### src/rtl/alu_sequencer.sv
// Command front-end for the alu: one operation per handshake, multi-pass shifts,
// and an architectural carry flag that chains ADC/SBB across commands.
`ifndef WORD_WIDTH
`define WORD_WIDTH 16
`endif

module alu_sequencer #(
  parameter int width       = `WORD_WIDTH,
  parameter int flags_width = 5,
  parameter int cnt_width   = 5
) (
  input  logic                   clk,
  input  logic                   rst_n,
  input  logic                   cmd_valid,
  output logic                   cmd_ready,
  input  logic [3:0]             cmd_opcode,
  input  logic [width-1:0]       cmd_a,
  input  logic [width-1:0]       cmd_b,
  input  logic [cnt_width-1:0]   cmd_count,
  input  logic                   cmd_use_carry,
  output logic                   alu_oe,
  output logic [3:0]             alu_opcode,
  output logic [width-1:0]       alu_in1,
  output logic [width-1:0]       alu_in2,
  output logic                   alu_carry,
  input  logic [width-1:0]       alu_out,
  input  logic [flags_width-1:0] alu_flags,
  output logic                   rsp_valid,
  input  logic                   rsp_ready,
  output logic [width-1:0]       rsp_result,
  output logic [flags_width-1:0] rsp_flags,
  output logic                   carry_flag
);

  typedef enum logic [1:0] {
    IDLE = 2'd0,
    EXEC = 2'd1,
    DONE = 2'd2
  } state_t;

  state_t                 state_reg, state_next;
  logic [3:0]             op_reg;
  logic [width-1:0]       acc_reg;
  logic [width-1:0]       op_b_reg;
  logic                   use_c_reg;
  logic [cnt_width-1:0]   remaining_reg;
  logic [flags_width-1:0] flags_reg;
  logic                   carry_reg;

  logic cmd_is_shift;
  logic op_is_shift;
  logic op_is_arith;
  logic cmd_accept;
  logic last_pass;
  logic exec;

  assign cmd_is_shift = (cmd_opcode >= 4'd7) && (cmd_opcode <= 4'd9);
  assign op_is_shift  = (op_reg >= 4'd7) && (op_reg <= 4'd9);
  assign op_is_arith  = (op_reg <= 4'd2);
  assign cmd_accept   = (state_reg == IDLE) && cmd_valid;
  assign last_pass    = (remaining_reg == cnt_width'(1));
  assign exec         = (state_reg == EXEC);

  always_ff @(posedge clk or negedge rst_n) begin
    if (!rst_n) begin
      state_reg     <= IDLE;
      op_reg        <= 4'd0;
      acc_reg       <= '0;
      op_b_reg      <= '0;
      use_c_reg     <= 1'b0;
      remaining_reg <= '0;
      flags_reg     <= '0;
      carry_reg     <= 1'b0;
    end else begin
      state_reg <= state_next;
      case (state_reg)
        IDLE: begin
          if (cmd_accept) begin
            op_reg        <= cmd_opcode;
            acc_reg       <= cmd_a;
            op_b_reg      <= cmd_b;
            use_c_reg     <= cmd_use_carry;
            remaining_reg <= cmd_is_shift ? cmd_count : cnt_width'(1);
          end
        end
        EXEC: begin
          acc_reg       <= alu_out;
          flags_reg     <= alu_flags;
          remaining_reg <= remaining_reg - cnt_width'(1);
          // Architectural carry comes from the final pass only.
          if (last_pass) begin
            carry_reg <= alu_flags[0];
          end
        end
        default: begin
        end
      endcase
    end
  end

  always_comb begin
    state_next = state_reg;
    case (state_reg)
      IDLE: begin
        if (cmd_valid) begin
          state_next = (cmd_is_shift && (cmd_count == '0)) ? DONE : EXEC;
        end
      end
      EXEC: begin
        if (last_pass) begin
          state_next = DONE;
        end
      end
      DONE: begin
        if (rsp_ready) begin
          state_next = IDLE;
        end
      end
      default: state_next = IDLE;
    endcase
  end

  // Alu operand buses are forced to zero whenever no pass is in flight.
  genvar gi;
  generate
    for (gi = 0; gi < width; gi++) begin : g_alu_bus
      assign alu_in1[gi] = exec & acc_reg[gi];
      assign alu_in2[gi] = exec & ~op_is_shift & op_b_reg[gi];
    end
  endgenerate

  assign alu_oe     = exec;
  assign alu_opcode = exec ? op_reg : 4'd0;
  assign alu_carry  = exec & use_c_reg & op_is_arith & carry_reg;

  assign cmd_ready  = (state_reg == IDLE);
  assign rsp_valid  = (state_reg == DONE);
  assign rsp_result = acc_reg;
  assign rsp_flags  = flags_reg;
  assign carry_flag = carry_reg;

endmodule

### config.mk
export PLATFORM = asap7
export DESIGN_NAME = alu_sequencer
export DESIGN_NICKNAME = d
export VERILOG_FILES = /design/src/rtl/alu_sequencer.sv
export SDC_FILE = /design/constraint.sdc
export NUM_CORES = 1
export LEC_CHECK = 0
export ABC_AREA = 1
export BUFFER_PORTS_ARGS = -buffer_cell BUFx2_ASAP7_75t_R
export CAP_MARGIN = 25
export CORE_UTILIZATION = 45
export CORNER = BC
export CTS_BUF_LIST = BUFx4_ASAP7_75t_R
export CTS_CLUSTER_DIAMETER = 50
export DETAILED_ROUTE_END_ITERATION = 12
export PLACE_DENSITY = 0.74
export SLEW_MARGIN = 10
export SYNTH_ARGS = -nofsm -noshare
export SYNTH_HDL_FRONTEND = slang
export SYNTH_SLANG_ARGS = --single-unit
### constraint.sdc
# times in ps, capacitances in fF
create_clock -name clk -period 190 [get_ports clk]
set_clock_uncertainty 5 [all_clocks]
set_input_delay 28.5 -clock clk [delete_from_list [all_inputs] [get_ports clk]]
set_output_delay 28.5 -clock clk [all_outputs]
set_load 5 [all_outputs]
==> results by stage, run 1 <==
Layout:
- The count of antenna diodes in the layout is 0.
- Cells fill 69.5% of the core in the end.
- The total number of nets in the final design is 647.
- The layout overhead on the synthesized area is 50.9%.
- Cells with a size suffix above 1 make up 45.6% of the layout.
- The non-filler instance count after layout is 653.

GRT:
- Across every metal layer, demand over resource in global routing totals 9.98%.
- The first global-routing pass estimated 1.79 mm of wire.
- The number of global-route vias before repair is 3853.
- The total congestion overflow is 0.
- The pin count of the biggest net entering global routing is 28.

CTS:
- The root buffer cell chosen for the clock tree is BUFx4_ASAP7_75t_R.
- The CTS buffer count is 5.
- The CTS tree is built.
- The CTS clock-pin slew for the worst setup and hold paths is 21 ps.
- The later-pin clock latency in the skew report is 44 ps.
- Counting along the longest clock path gives a buffer depth of 2.
- The clock tree synthesis step divided the H-tree into 2 levels.
- The number of sinks driven by the clock tree is 50.

Critical path:
- The critical path goes through INVx3 > NAND2x2 > OA22x2 > OAI21x1 > BUFx6f > NOR2x1 > BUFx3.
- The worst setup path is launched from a flip-flop.
- The critical-path cell with the highest stage delay is DFFASRHQNx1_ASAP7_75t_R.
- Of all nets on the critical path, the largest fanout is 12.
- Data arrives at the worst endpoint at 199 ps.
- The worst stage delay on the critical path is 50 ps.
- The worst endpoint required time is 157 ps.
- The critical setup path kind is flip-flop to primary output.
- The kind of capture point of the worst setup path is a primary output.

Floorplan:
- The number of core rows is 36.
- The floorplan die area is 142 µm².
- The number of top-level pins is 129.
- Measured along the y axis, the die boundary spans 11.9 µm.
- Once the floorplan was initialized, standard cells occupied 46.0% of the core.
- The x dimension of the die is 11.9 µm.
- The region available for standard cell placement spans 96.1 µm².

Routing:
- The average vias per placed instance is 6.12.
- Dividing the detail-routed wire length by the instance count gives 1.82 µm.
- The initial detailed-routing violation count is 96.
- The detailed-router iteration count before antenna repair is 4.
- In this run the remaining antenna-violating nets after routing total 0.
- For this block, the routed nets add up to 1.19 mm of wire.
- In the routed design, unresolved DRC markers number 0.
- The via count is 3995.

Flow run:
- The tool flagged a number of max-cap violations equal to 0.

STA:
- Setup repair after global routing could not meet its margin everywhere.
- The final-report max-slew violation count came to 0.
- Setup violations remaining at the end of the flow were counted as 56.
- The final worst setup slack is -42.3 ps.
- The worst slew margin relative to its limit is 75.7%.
- The slew at the pin closest to its max-slew limit is 77.7 ps.
- The final hold violation count came to 0.
- In the finished design, the share of the clock period the worst path needs comes to 122%.
- The routed design could run at a clock period as short as 232 ps.
- On the final layout, the worst hold slack is 1.71 ps.
- Static timing analysis puts the maximum clock frequency at 4300 MHz.

Place:
- The total of buffers placed on input and output ports is 128.
- OpenSTA, run right after detailed placement, puts the worst setup slack at -11.5 ps.
- The HPWL after detailed placement is 772 µm.
- The placer's final routability congestion estimate is 0.552.
- The instance count after placement with tap cells included is 575.

Yosys:
- The portion of the post-synthesis area used by sequential elements is 42.9%.
- The number of warnings reported in the yosys synthesis log is 1.
- Synthesis inferred 50 register bits.
- Of all cell types, the one taking the most synthesized area is DFFASRHQNx1_ASAP7_75t_R.
- The average footprint of a synthesized cell is 0.132 µm².
- The post-synth design cell area is 44.2 µm².
- After technology mapping, the gate count stands at 336.
- The synthesized design devotes to its leading area cell type 42.9% of total area.
- In the post-synthesis netlist, the biggest area contributors are DFFASRHQNx1_ASAP7_75t_R (43%), AO21x1_ASAP7_75t_R (12%), NOR2x1_ASAP7_75t_R (8.9%).
- The number of different library cells used by synthesis comes to 23.

Power and ir drop:
- Power spread over the standard cell area amounts to 53400 nW/µm².
- The static leakage is 36.7 nW.
- The internal power consumption is 0.00196 W.
- For this design the total switching power over the nets is 0.00160 W.
- Across the VDD grid, the largest voltage drop is 15800 µV.
- Per report_power, the combinational group accounts for 70.3% of the total.
- The total chip power is 0.00356 W.
- In this run, the clock network consumes 5.7% of the power.
- The relative contribution of sequential cells to total power is 24.0%.
- In this run switching power makes up 44.8% of total power.

Run status:
- The flow ran to the end, but the final reports show violations.
- The final reports fail on setup timing.

Min path:
- The worst hold path belongs to the class primary input to flip-flop.
[timing repair]
item | CTS | global route
gates resized for setup | 87 | 22
gates cloned | 9 | 2
pin swaps | 3 | 2
hold endpoints to repair | 53 | 0
setup endpoints to repair | 58 | 76
setup buffers | 18 | 14
hold buffers | 32 | 0
[final timing paths]
check,slack (ps),from,end,cells after the start
min in group asynchronous,11,rst_n,op_b_reg[14],3
max,-42,op_reg[1],alu_in2[10],7
min reg2reg,48,rsp_flags[3],rsp_flags[3],2
max in group asynchronous,110,rst_n,rsp_flags[4],4
max reg2reg,-3,state_reg[0],rsp_result[15],7
min,2,cmd_b[10],op_b_reg[10],3
[layer usage]
layer  wire (µm)  GRT usage [%]
M4           165           2.81
M2           360           21.1
M5            82           4.49
M7             0              0
M3           583           20.5
M6             0              0
[cell usage after synthesis, drive strengths merged]
| cell type | number |
|---|---|
| AO21 | 63 |
| INV | 41 |
| OA22 | 1 |
| BUF | 23 |
| NAND3 | 3 |
| NOR2 | 56 |
| AND5 | 1 |
| AND3 | 41 |
| TIEHI | 1 |
| AOI21 | 6 |
| OAI21 | 9 |
| OA21 | 2 |
| NAND2 | 18 |
| DFFASRHQN | 50 |
| AND2 | 20 |
| NOR3 | 1 |
[metrics by stage]
step	area, µm²	TNS [ps]
after global routing	66.7	-1579
after detailed placement	56.8	-127
final	66.7	-1273
after global placement	56.8	-63.5
after floorplan	46.4	0
after CTS	64.9	-1255
[power groups by stage]
stage	registers [W]	logic [W]	clock network, W
after floorplan	0.000834	0.00162	0
after global placement	0.000858	0.00191	0
after detailed placement	0.000862	0.00193	0
after CTS	0.000852	0.00236	0.000208
after global routing	0.000866	0.00259	0.000217
final	0.000854	0.00250	0.000204
[logic make-up after synthesis]
family,after synthesis,synth area share (%)
and+or+nand+nor,140,29.9
AOI/OAI and AO/OA,81,17.2
buffers and inverters,64,9.96
DFF,50,42.9
other,1,0.0989
[final cells by class]
cell class                 count  area [µm²]
clock buffer                   6       0.612
clock inverter                 2       0.117
fill                         465        29.3
inverter                      41        1.98
multi-input combinational    221        21.2
sequential                    50        19.0
tap                           72        2.10
tie                           50        2.19
timing repair buffer         211        19.6
[layout by cell type, fill, tap and decap left out, drive strengths merged]
| cell | count |
|---|---|
| INV | 43 |
| OA21 | 2 |
| NAND3 | 3 |
| OA22 | 1 |
| NOR2 | 56 |
| DFFASRHQN | 50 |
| BUF | 217 |
| NAND2 | 18 |
| TIEHI | 50 |
| NOR3 | 1 |
| AOI21 | 6 |
| AND3 | 41 |
| AND2 | 20 |
| OAI21 | 9 |
| AO21 | 63 |
| AND5 | 1 |
[worst max-delay path, delay by kind of cell (launching register included)]
family,cells,cell delay [ps]
buffers and inverters,3,51
AND/OR/NAND/NOR,2,17
AO/OA/AOI/OAI,2,31
flip-flops,1,50
Power figures use the tool's default switching activity.
==> run 2: changes to the inputs <==
Settings changed: SKIP_LAST_GASP set to 1.
==> run 2 against run 1 <==
  * The flow still finishes with violations (setup timing)
  * Non-clock buffer count did not move
  * Count of clock-buffer cells in the layout did not move
  * Via count fell by 0.80%
  * Worst hold slack improved by 0.58 ps
  * Cell area rose by 0.66%
  * Maximum frequency fell by 0.16%
  * Utilization rose by 0.46 points
  * Largest power group unchanged
  * Global-route usage fell by 0.095 points
  * Sequential power barely moved
==> results by stage, run 2 (synthesis results as in run 1) <==
CTS:
- The cell at the root of the clock tree is BUFx4_ASAP7_75t_R.
- The CTS buffer count is 5.
- After clock tree synthesis, the clock-pin slew on the worst setup and hold paths is 21 ps.
- CTS saw 50 sinks.
- Clock latency on the worst-skew pair, taken at its later pin, is 44 ps.
- The CTS tree is built.
- The maximum clock insertion buffer count is 2.
- The number of H-tree branching levels is 2.

Floorplan:
- The x dimension of the die is 11.9 µm.
- The die covers 142 µm².
- The number of top-level pins is 129.
- The core footprint is 96.1 µm².
- Row generation in the floorplan step produced 36 rows.
- The floorplan die height is 11.9 µm.
- The starting density of the core is 46.0%.

Layout:
- The count of cells in the finished layout, fillers not included, comes to 654.
- The fraction of layout instances using a drive strength above 1 is 45.9%.
- After filler insertion, the fill cell instance count of the layout stands at 457.
- The repair_antennas step left the layout with diodes totalling 0.
- The library cells used most frequently in the layout, excluding fill and tap cells, are BUFx2_ASAP7_75t_R (122), AO21x1_ASAP7_75t_R (63), DFFASRHQNx1_ASAP7_75t_R (50), TIEHIx1_ASAP7_75t_R (50), BUFx3_ASAP7_75t_R (45).
- The combined area of the multi-input logic cells is 21.2 µm².
- The total number of nets in the final design is 648.
- The layout overhead on the synthesized area is 51.9%.
- Leaving out fill and tap cells, the most frequent cell in the layout is BUFx2_ASAP7_75t_R.
- The storage element area is 19.0 µm².
- The finished cells cover 67.2 µm².

Place:
- The total of buffers placed on input and output ports is 128.
- The instance count after placement with tap cells included is 575.
- At the end of routability-driven placement, the weighted congestion stood at 0.552.
- The standard cell area after detailed placement is 56.8 µm².
- Detailed placement ended at an HPWL of 772 µm.

Run status:
- The final reports fail on setup timing.
- The run finished, with violations left.

Routing:
- After detailed routing, the total wire length is 1.22 mm.
- In this run the remaining antenna-violating nets after routing total 0.
- The final route contains 3963 vias.
- The DRC violations left is 0.
- The first routing iteration left 45 violations.
- Before antenna repair, the detailed router went through 4 iterations.
- The post-detailed-route wirelength per cell is 1.87 µm.
- After detailed routing, the number of vias per cell comes to 6.06.

GRT:
- For this run the aggregate overflow at the end of global routing stands at 0.
- The number of global-route vias before repair came to 3866.
- The aggregate global-route resource usage is 9.88%.
- The first global-routing pass estimated 1.79 mm of wire.
- The pin count of the biggest net entering global routing is 28.

Critical path:
- The critical-path cell with the highest stage delay is DFFASRHQNx1_ASAP7_75t_R.
- The cell depth of the worst flop-to-flop path is 8.
- The kind of capture point of the worst setup path is a primary output.
- The element type at the critical path start is a flip-flop.
- In this run the worst path has a maximum fanout of 6.
- The worst reg2reg path endpoint is remaining_reg[2].
- By startpoint and endpoint, the worst setup path is classified as flip-flop to primary output.
- Walking the worst path, the cells encountered are INVx3 > NAND2x2 > OA22x2 > OAI21x1 > BUFx6f > NOR2x1 > BUFx3.
- Data on the critical path arrives at its endpoint at 199 ps.
- At the worst endpoint, the required time is 157 ps.
- The launch instance of the worst register-to-register path is state_reg[0].
- For flop-to-flop paths, the worst setup slack is -5 ps.
- The worst stage delay on the critical path is 50 ps.

STA:
- The final worst setup slack is -42.7 ps.
- The part of the cycle the worst path needs is 122%.
- Setup repair after global routing could not meet its margin everywhere.
- The achievable clock frequency is 4300 MHz.
- Setup violations remaining at the end of the flow were counted as 52.
- In this run the tightest slew margin relative to its limit is 74.3%.
- The final hold violation count is 0.
- The routed design could run at a clock period as short as 233 ps.
- At the pin with the least slew margin, the transition time is 82.1 ps.
- The final-report max-slew violation count was 0.

Min path:
- The worst min-delay path startpoint is alu_flags[3].
- The worst hold path was traced through 3 stages.
- The capture endpoint of the worst hold path is rsp_flags[3].
- The tightest min-delay check is of the primary input to flip-flop type.

Flow run:
- The tool flagged a number of max-cap violations equal to 0.

Power and ir drop:
- Dividing total power by cell area gives a power density of 53600 nW/µm².
- The total chip power is 0.00360 W.
- The static leakage is 37.3 nW.
- Across the VDD grid, the largest voltage drop is 15900 µV.
-- run 2: metal layers --
layer / GRT usage [%] / wire length (µm) / share of wire (%)
M7: 0 / 0 / 0
M6: 0 / 0 / 0
M5: 4.31 / 81 / 6.6
M4: 2.81 / 157 / 13
M3: 20.2 / 605 / 50
M2: 21.1 / 375 / 31
-- run 2: timing repair --
action | in CTS | in global routing
gates cloned | 9 | 5
hold buffers | 32 | 0
endpoints found under the hold margin | 53 | 0
setup buffers | 18 | 11
pin swaps | 3 | 4
gates resized for setup | 54 | 74
endpoints found under the setup margin | 58 | 78
-- run 2: worst max-delay path by stage --
stage	start	end	slack (ps)	cells after the start
after floorplan	state_reg[0]	alu_in1[0]	1	4
after global placement	state_reg[1]	remaining_reg[3]	-8	5
after detailed placement	state_reg[1]	remaining_reg[3]	-12	5
after CTS	op_reg[1]	alu_in2[9]	-45	7
after global routing	op_reg[1]	alu_in2[13]	-49	7
final	op_reg[1]	alu_in2[7]	-43	7
-- run 2: metrics by stage --
stage	util, %	hold slack [ps]	setup slack [ps]	TNS, ps
floorplan	-	6.60	1.42	0
CTS	66.7	1.61	-45.1	-1395
global route	69.9	0.477	-49.0	-1606
global placement	59.1	35.5	-8.34	-63.5
finish	69.9	2.29	-42.7	-1309
detailed placement	59.1	36.3	-11.5	-127
-- run 2: worst max-delay path, delay by kind of cell (launching register included) --
| kind | cells | cell delay, ps |
|---|---|---|
| buffers and inverters | 3 | 51 |
| and+or+nand+nor | 2 | 15 |
| DFF | 1 | 50 |
| AOI/OAI and AO/OA | 2 | 38 |
-- run 2: area by class of cell --
| cell class | instances | area share, % |
|---|---|---|
| multi-input cells | 221 | 31.5 |
| repair buffers | 211 | 29.7 |
| flip-flops and latches | 50 | 28.2 |
| tie cells | 50 | 3.26 |
| well taps | 72 | 3.13 |
| inverters | 41 | 2.95 |
| clock buffers | 6 | 0.912 |
| clock inverters | 2 | 0.174 |
| repair inverters | 1 | 0.130 |
-- run 2: where the power goes --
| part | internal [W] | total (W) | switching (W) |
|---|---|---|---|
| clock network | 0.0000795 | 0.000204 | 0.000125 |
| registers | 0.000679 | 0.000854 | 0.000175 |
| logic | 0.00123 | 0.00254 | 0.00131 |
| total | 0.00199 | 0.00360 | 0.00161 |
==> run 3: changes to the inputs <==
Settings changed: CORE_UTILIZATION 45 to 40, PLACE_DENSITY 0.74 to 0.67.
==> run 3 against run 2 <==
  * The flow still finishes with violations (setup timing)
  * Sequential share of layout area rose by 0.17 points
  * Routed wire length is 2.1% lower
  * Largest cell class unchanged
  * Register-to-register slack better by 4 ps
==> results by stage, run 3 (synthesis results as in run 1) <==
Run status:
- The run finished, with violations left.
- The final reports fail on setup timing.

STA:
- The final-report max-slew violation count is 0.
- Setup repair after global routing could not meet its margin everywhere.
- The worst path in the final design needs a cycle of 235 ps, including I/O delays and setup.
- Setup violations remaining at the end of the flow were counted as 44.
- The worst path uses 123% of the clock period.
- After layout, the worst setup slack is -44.5 ps.
- The final hold violation count is 0.
- Headroom to the max-slew limit came out at 77.2%.
- For this run, the top clock speed supported by timing is 4260 MHz.
- The slew at the pin closest to its max-slew limit is 73.1 ps.
- In the final timing run, aggregate negative setup slack is -1265 ps.

CTS:
- The number of sinks driven by the clock tree is 50.
- TritonCTS created 5 clock buffers.
- The cell at the root of the clock tree is BUFx4_ASAP7_75t_R.
- TritonCTS built the clock tree.
- In this run the deepest clock path goes through 2 buffers.
- At the later pin of the worst-skew pair, clock insertion delay measures 44 ps.
- After clock tree synthesis, the clock-pin slew on the worst setup and hold paths is 22 ps.
- The H-tree was split into 2 levels.

Layout:
- The share of the core filled with cells in the final layout is 62.1%.
- In the layout the commonest cells are BUFx2_ASAP7_75t_R (120), AO21x1_ASAP7_75t_R (63), DFFASRHQNx1_ASAP7_75t_R (50), TIEHIx1_ASAP7_75t_R (50), BUFx3_ASAP7_75t_R (47).
- Summing all multi-input logic gate instances after layout gives 21.5 µm².
- The storage element area is 19.0 µm².
- The filler cells instantiated in the layout total 577.
- The finished cells cover 66.7 µm².
- The repair_antennas step left the layout with diodes totalling 0.
- From synthesis to final layout, the design area changed by 50.9%.
- The finished layout holds 654 standard cells, fillers aside.
- Cells with a size suffix above 1 make up 45.3% of the layout.
- The total number of nets in the final design is 644.
- Leaving out fill and tap cells, the most frequent cell in the layout is BUFx2_ASAP7_75t_R.

Routing:
- After detailed routing, the total wire length is 1.19 mm.
- The detail route stage leaves a number of antenna-violating nets equal to 0.
- After detailed routing, the average wire length per cell comes to 1.83 µm.
- The initial detailed-routing violation count is 62.
- The routed layout has 3941 vias.
- In the routed design, unresolved DRC markers number 0.
- Using the TritonRoute via totals, the vias-per-cell ratio works out to 6.03.
- For this run, the detailed router's first-pass iteration total came to 4.

Critical path:
- The critical-path cell with the highest stage delay is DFFASRHQNx1_ASAP7_75t_R.
- Data on the critical path arrives at its endpoint at 201 ps.
- The worst setup path is captured at a primary output.
- The critical setup path kind is flip-flop to primary output.
- The worst endpoint required time is 157 ps.
- STA classifies the critical path startpoint as a flip-flop.
- The largest fanout on the critical path is 6.
- The largest single stage delay on the critical path is 51 ps.
- On the critical path the largest part of the delay comes from flip-flops.
- Together, buffers and inverters on the worst path number 3.
- Across all register-to-register paths, the minimum setup slack is -1 ps.
- Traced cell by cell, the critical path runs through INVx3 > NAND2x2 > OA22x2 > OAI21x1 > BUFx6f > NOR2x1 > BUFx3.

Place:
- Counting tap cells, the placed design contains a total of 579 instances.
- Routability-driven placement finished with a final weighted congestion of 0.540.
- The detailed placement HPWL is 780 µm.
- The placed instances occupy a cell area of 57.0 µm².
- The count of buffers added on input and output ports is 128.

Power and ir drop:
- The fraction of power consumed by combinational cells is 69.5%.
- The share of total power consumed by net switching is 45.3%.
- The static leakage is 36.8 nW.
- Across the VDD grid, the largest voltage drop is 19800 µV.
- The switching component of the power is 0.00159 W.
- The relative contribution of the clock network to total power is 6.1%.
- The internal portion of the total power is 0.00192 W.
- The total chip power is 0.00350 W.
- The power per standard cell area is 52500 nW/µm².
- The relative contribution of sequential cells to total power is 24.4%.

GRT:
- The wire length of the first global-routing pass is 1.74 mm.
- The aggregate global-route resource usage is 8.69%.
- The total overflow left after global routing is 0.
- The pin count of the biggest net entering global routing is 30.
- The number of global-route vias before repair was 3816.

Floorplan:
- Measured along the x axis, the die boundary spans 12.5 µm.
- The die is 12.5 µm tall.
- 129 I/O pins were placed.
- The starting density of the core is 41.1%.
- The number of core rows is 38.
- The floorplan die area is 157 µm².
- The region available for standard cell placement spans 107 µm².

Flow run:
- Max-cap violations in this run came to 0.

Min path:
- The class of the worst hold path is primary input to flip-flop.
run 3: worst paths after layout:
check	start	to	cells after the start
max	op_reg[1]	alu_in2[8]	7
min	cmd_b[12]	op_b_reg[12]	3
max reg2reg	state_reg[1]	remaining_reg[2]	8
min reg2reg	rsp_flags[3]	rsp_flags[3]	2
max in group asynchronous	rst_n	rsp_result[3]	4
min in group asynchronous	rst_n	rsp_result[7]	3
run 3: final cells by class:
class                      instances  share of cell area [%]
multi-input combinational        222                    32.3
clock buffer                       6                   0.917
tap                               76                    3.32
timing repair buffer             207                    28.7
sequential                        50                    28.4
inverter                          41                    2.88
tie                               50                    3.28
clock inverter                     2                   0.240
run 3: metal layers:
metal | vias up | track usage [%] | wire (µm)
M2 | 2079 | 18.3 | 398
M7 | - | 0 | 0
M6 | 0 | 0 | 0
M3 | 262 | 17.8 | 581
M4 | 94 | 2.37 | 121
M1 | 1506 | - | -
M5 | 0 | 4.12 | 93
run 3: worst register-to-register path, stage delays in order, from the launching register on:
cell and delay (ps):
DFFASRHQNx1_ASAP7_75t_R 50, BUFx3_ASAP7_75t_R 22, BUFx3_ASAP7_75t_R 16, BUFx6f_ASAP7_75t_R 15
OAI21x1_ASAP7_75t_R 21, BUFx3_ASAP7_75t_R 20, NAND2x1_ASAP7_75t_R 9, OAI21x1_ASAP7_75t_R 12
AOI21x1_ASAP7_75t_R 10
run 3: power groups by stage:
| stage | registers [W] | clock network, W | logic, W |
|---|---|---|---|
| after floorplan | 0.000834 | 0 | 0.00162 |
| after detailed placement | 0.000863 | 0 | 0.00194 |
| after global placement | 0.000860 | 0 | 0.00193 |
| after global routing | 0.000865 | 0.000226 | 0.00252 |
| final | 0.000854 | 0.000214 | 0.00244 |
| after CTS | 0.000850 | 0.000217 | 0.00229 |
run 3: through the flow:
stage,hold slack (ps),worst slack (ps)
2_1_floorplan,6.60,1.42
5_1_grt,0.155,-50.1
4_1_cts,1.30,-44.9
3_3_place_gp,34.4,-0.495
3_5_place_dp,35.6,-3.52
6_report,1.34,-44.5
run 3: what timing repair did:
| item | CTS | global route |
|---|---|---|
| setup endpoints to repair | 58 | 79 |
| hold endpoints to repair | 51 | 0 |
| setup buffers | 14 | 8 |
| hold buffers | 32 | 0 |
| resized for setup | 87 | 34 |
| cloned | 7 | 9 |
| pin swaps | 4 | 5 |
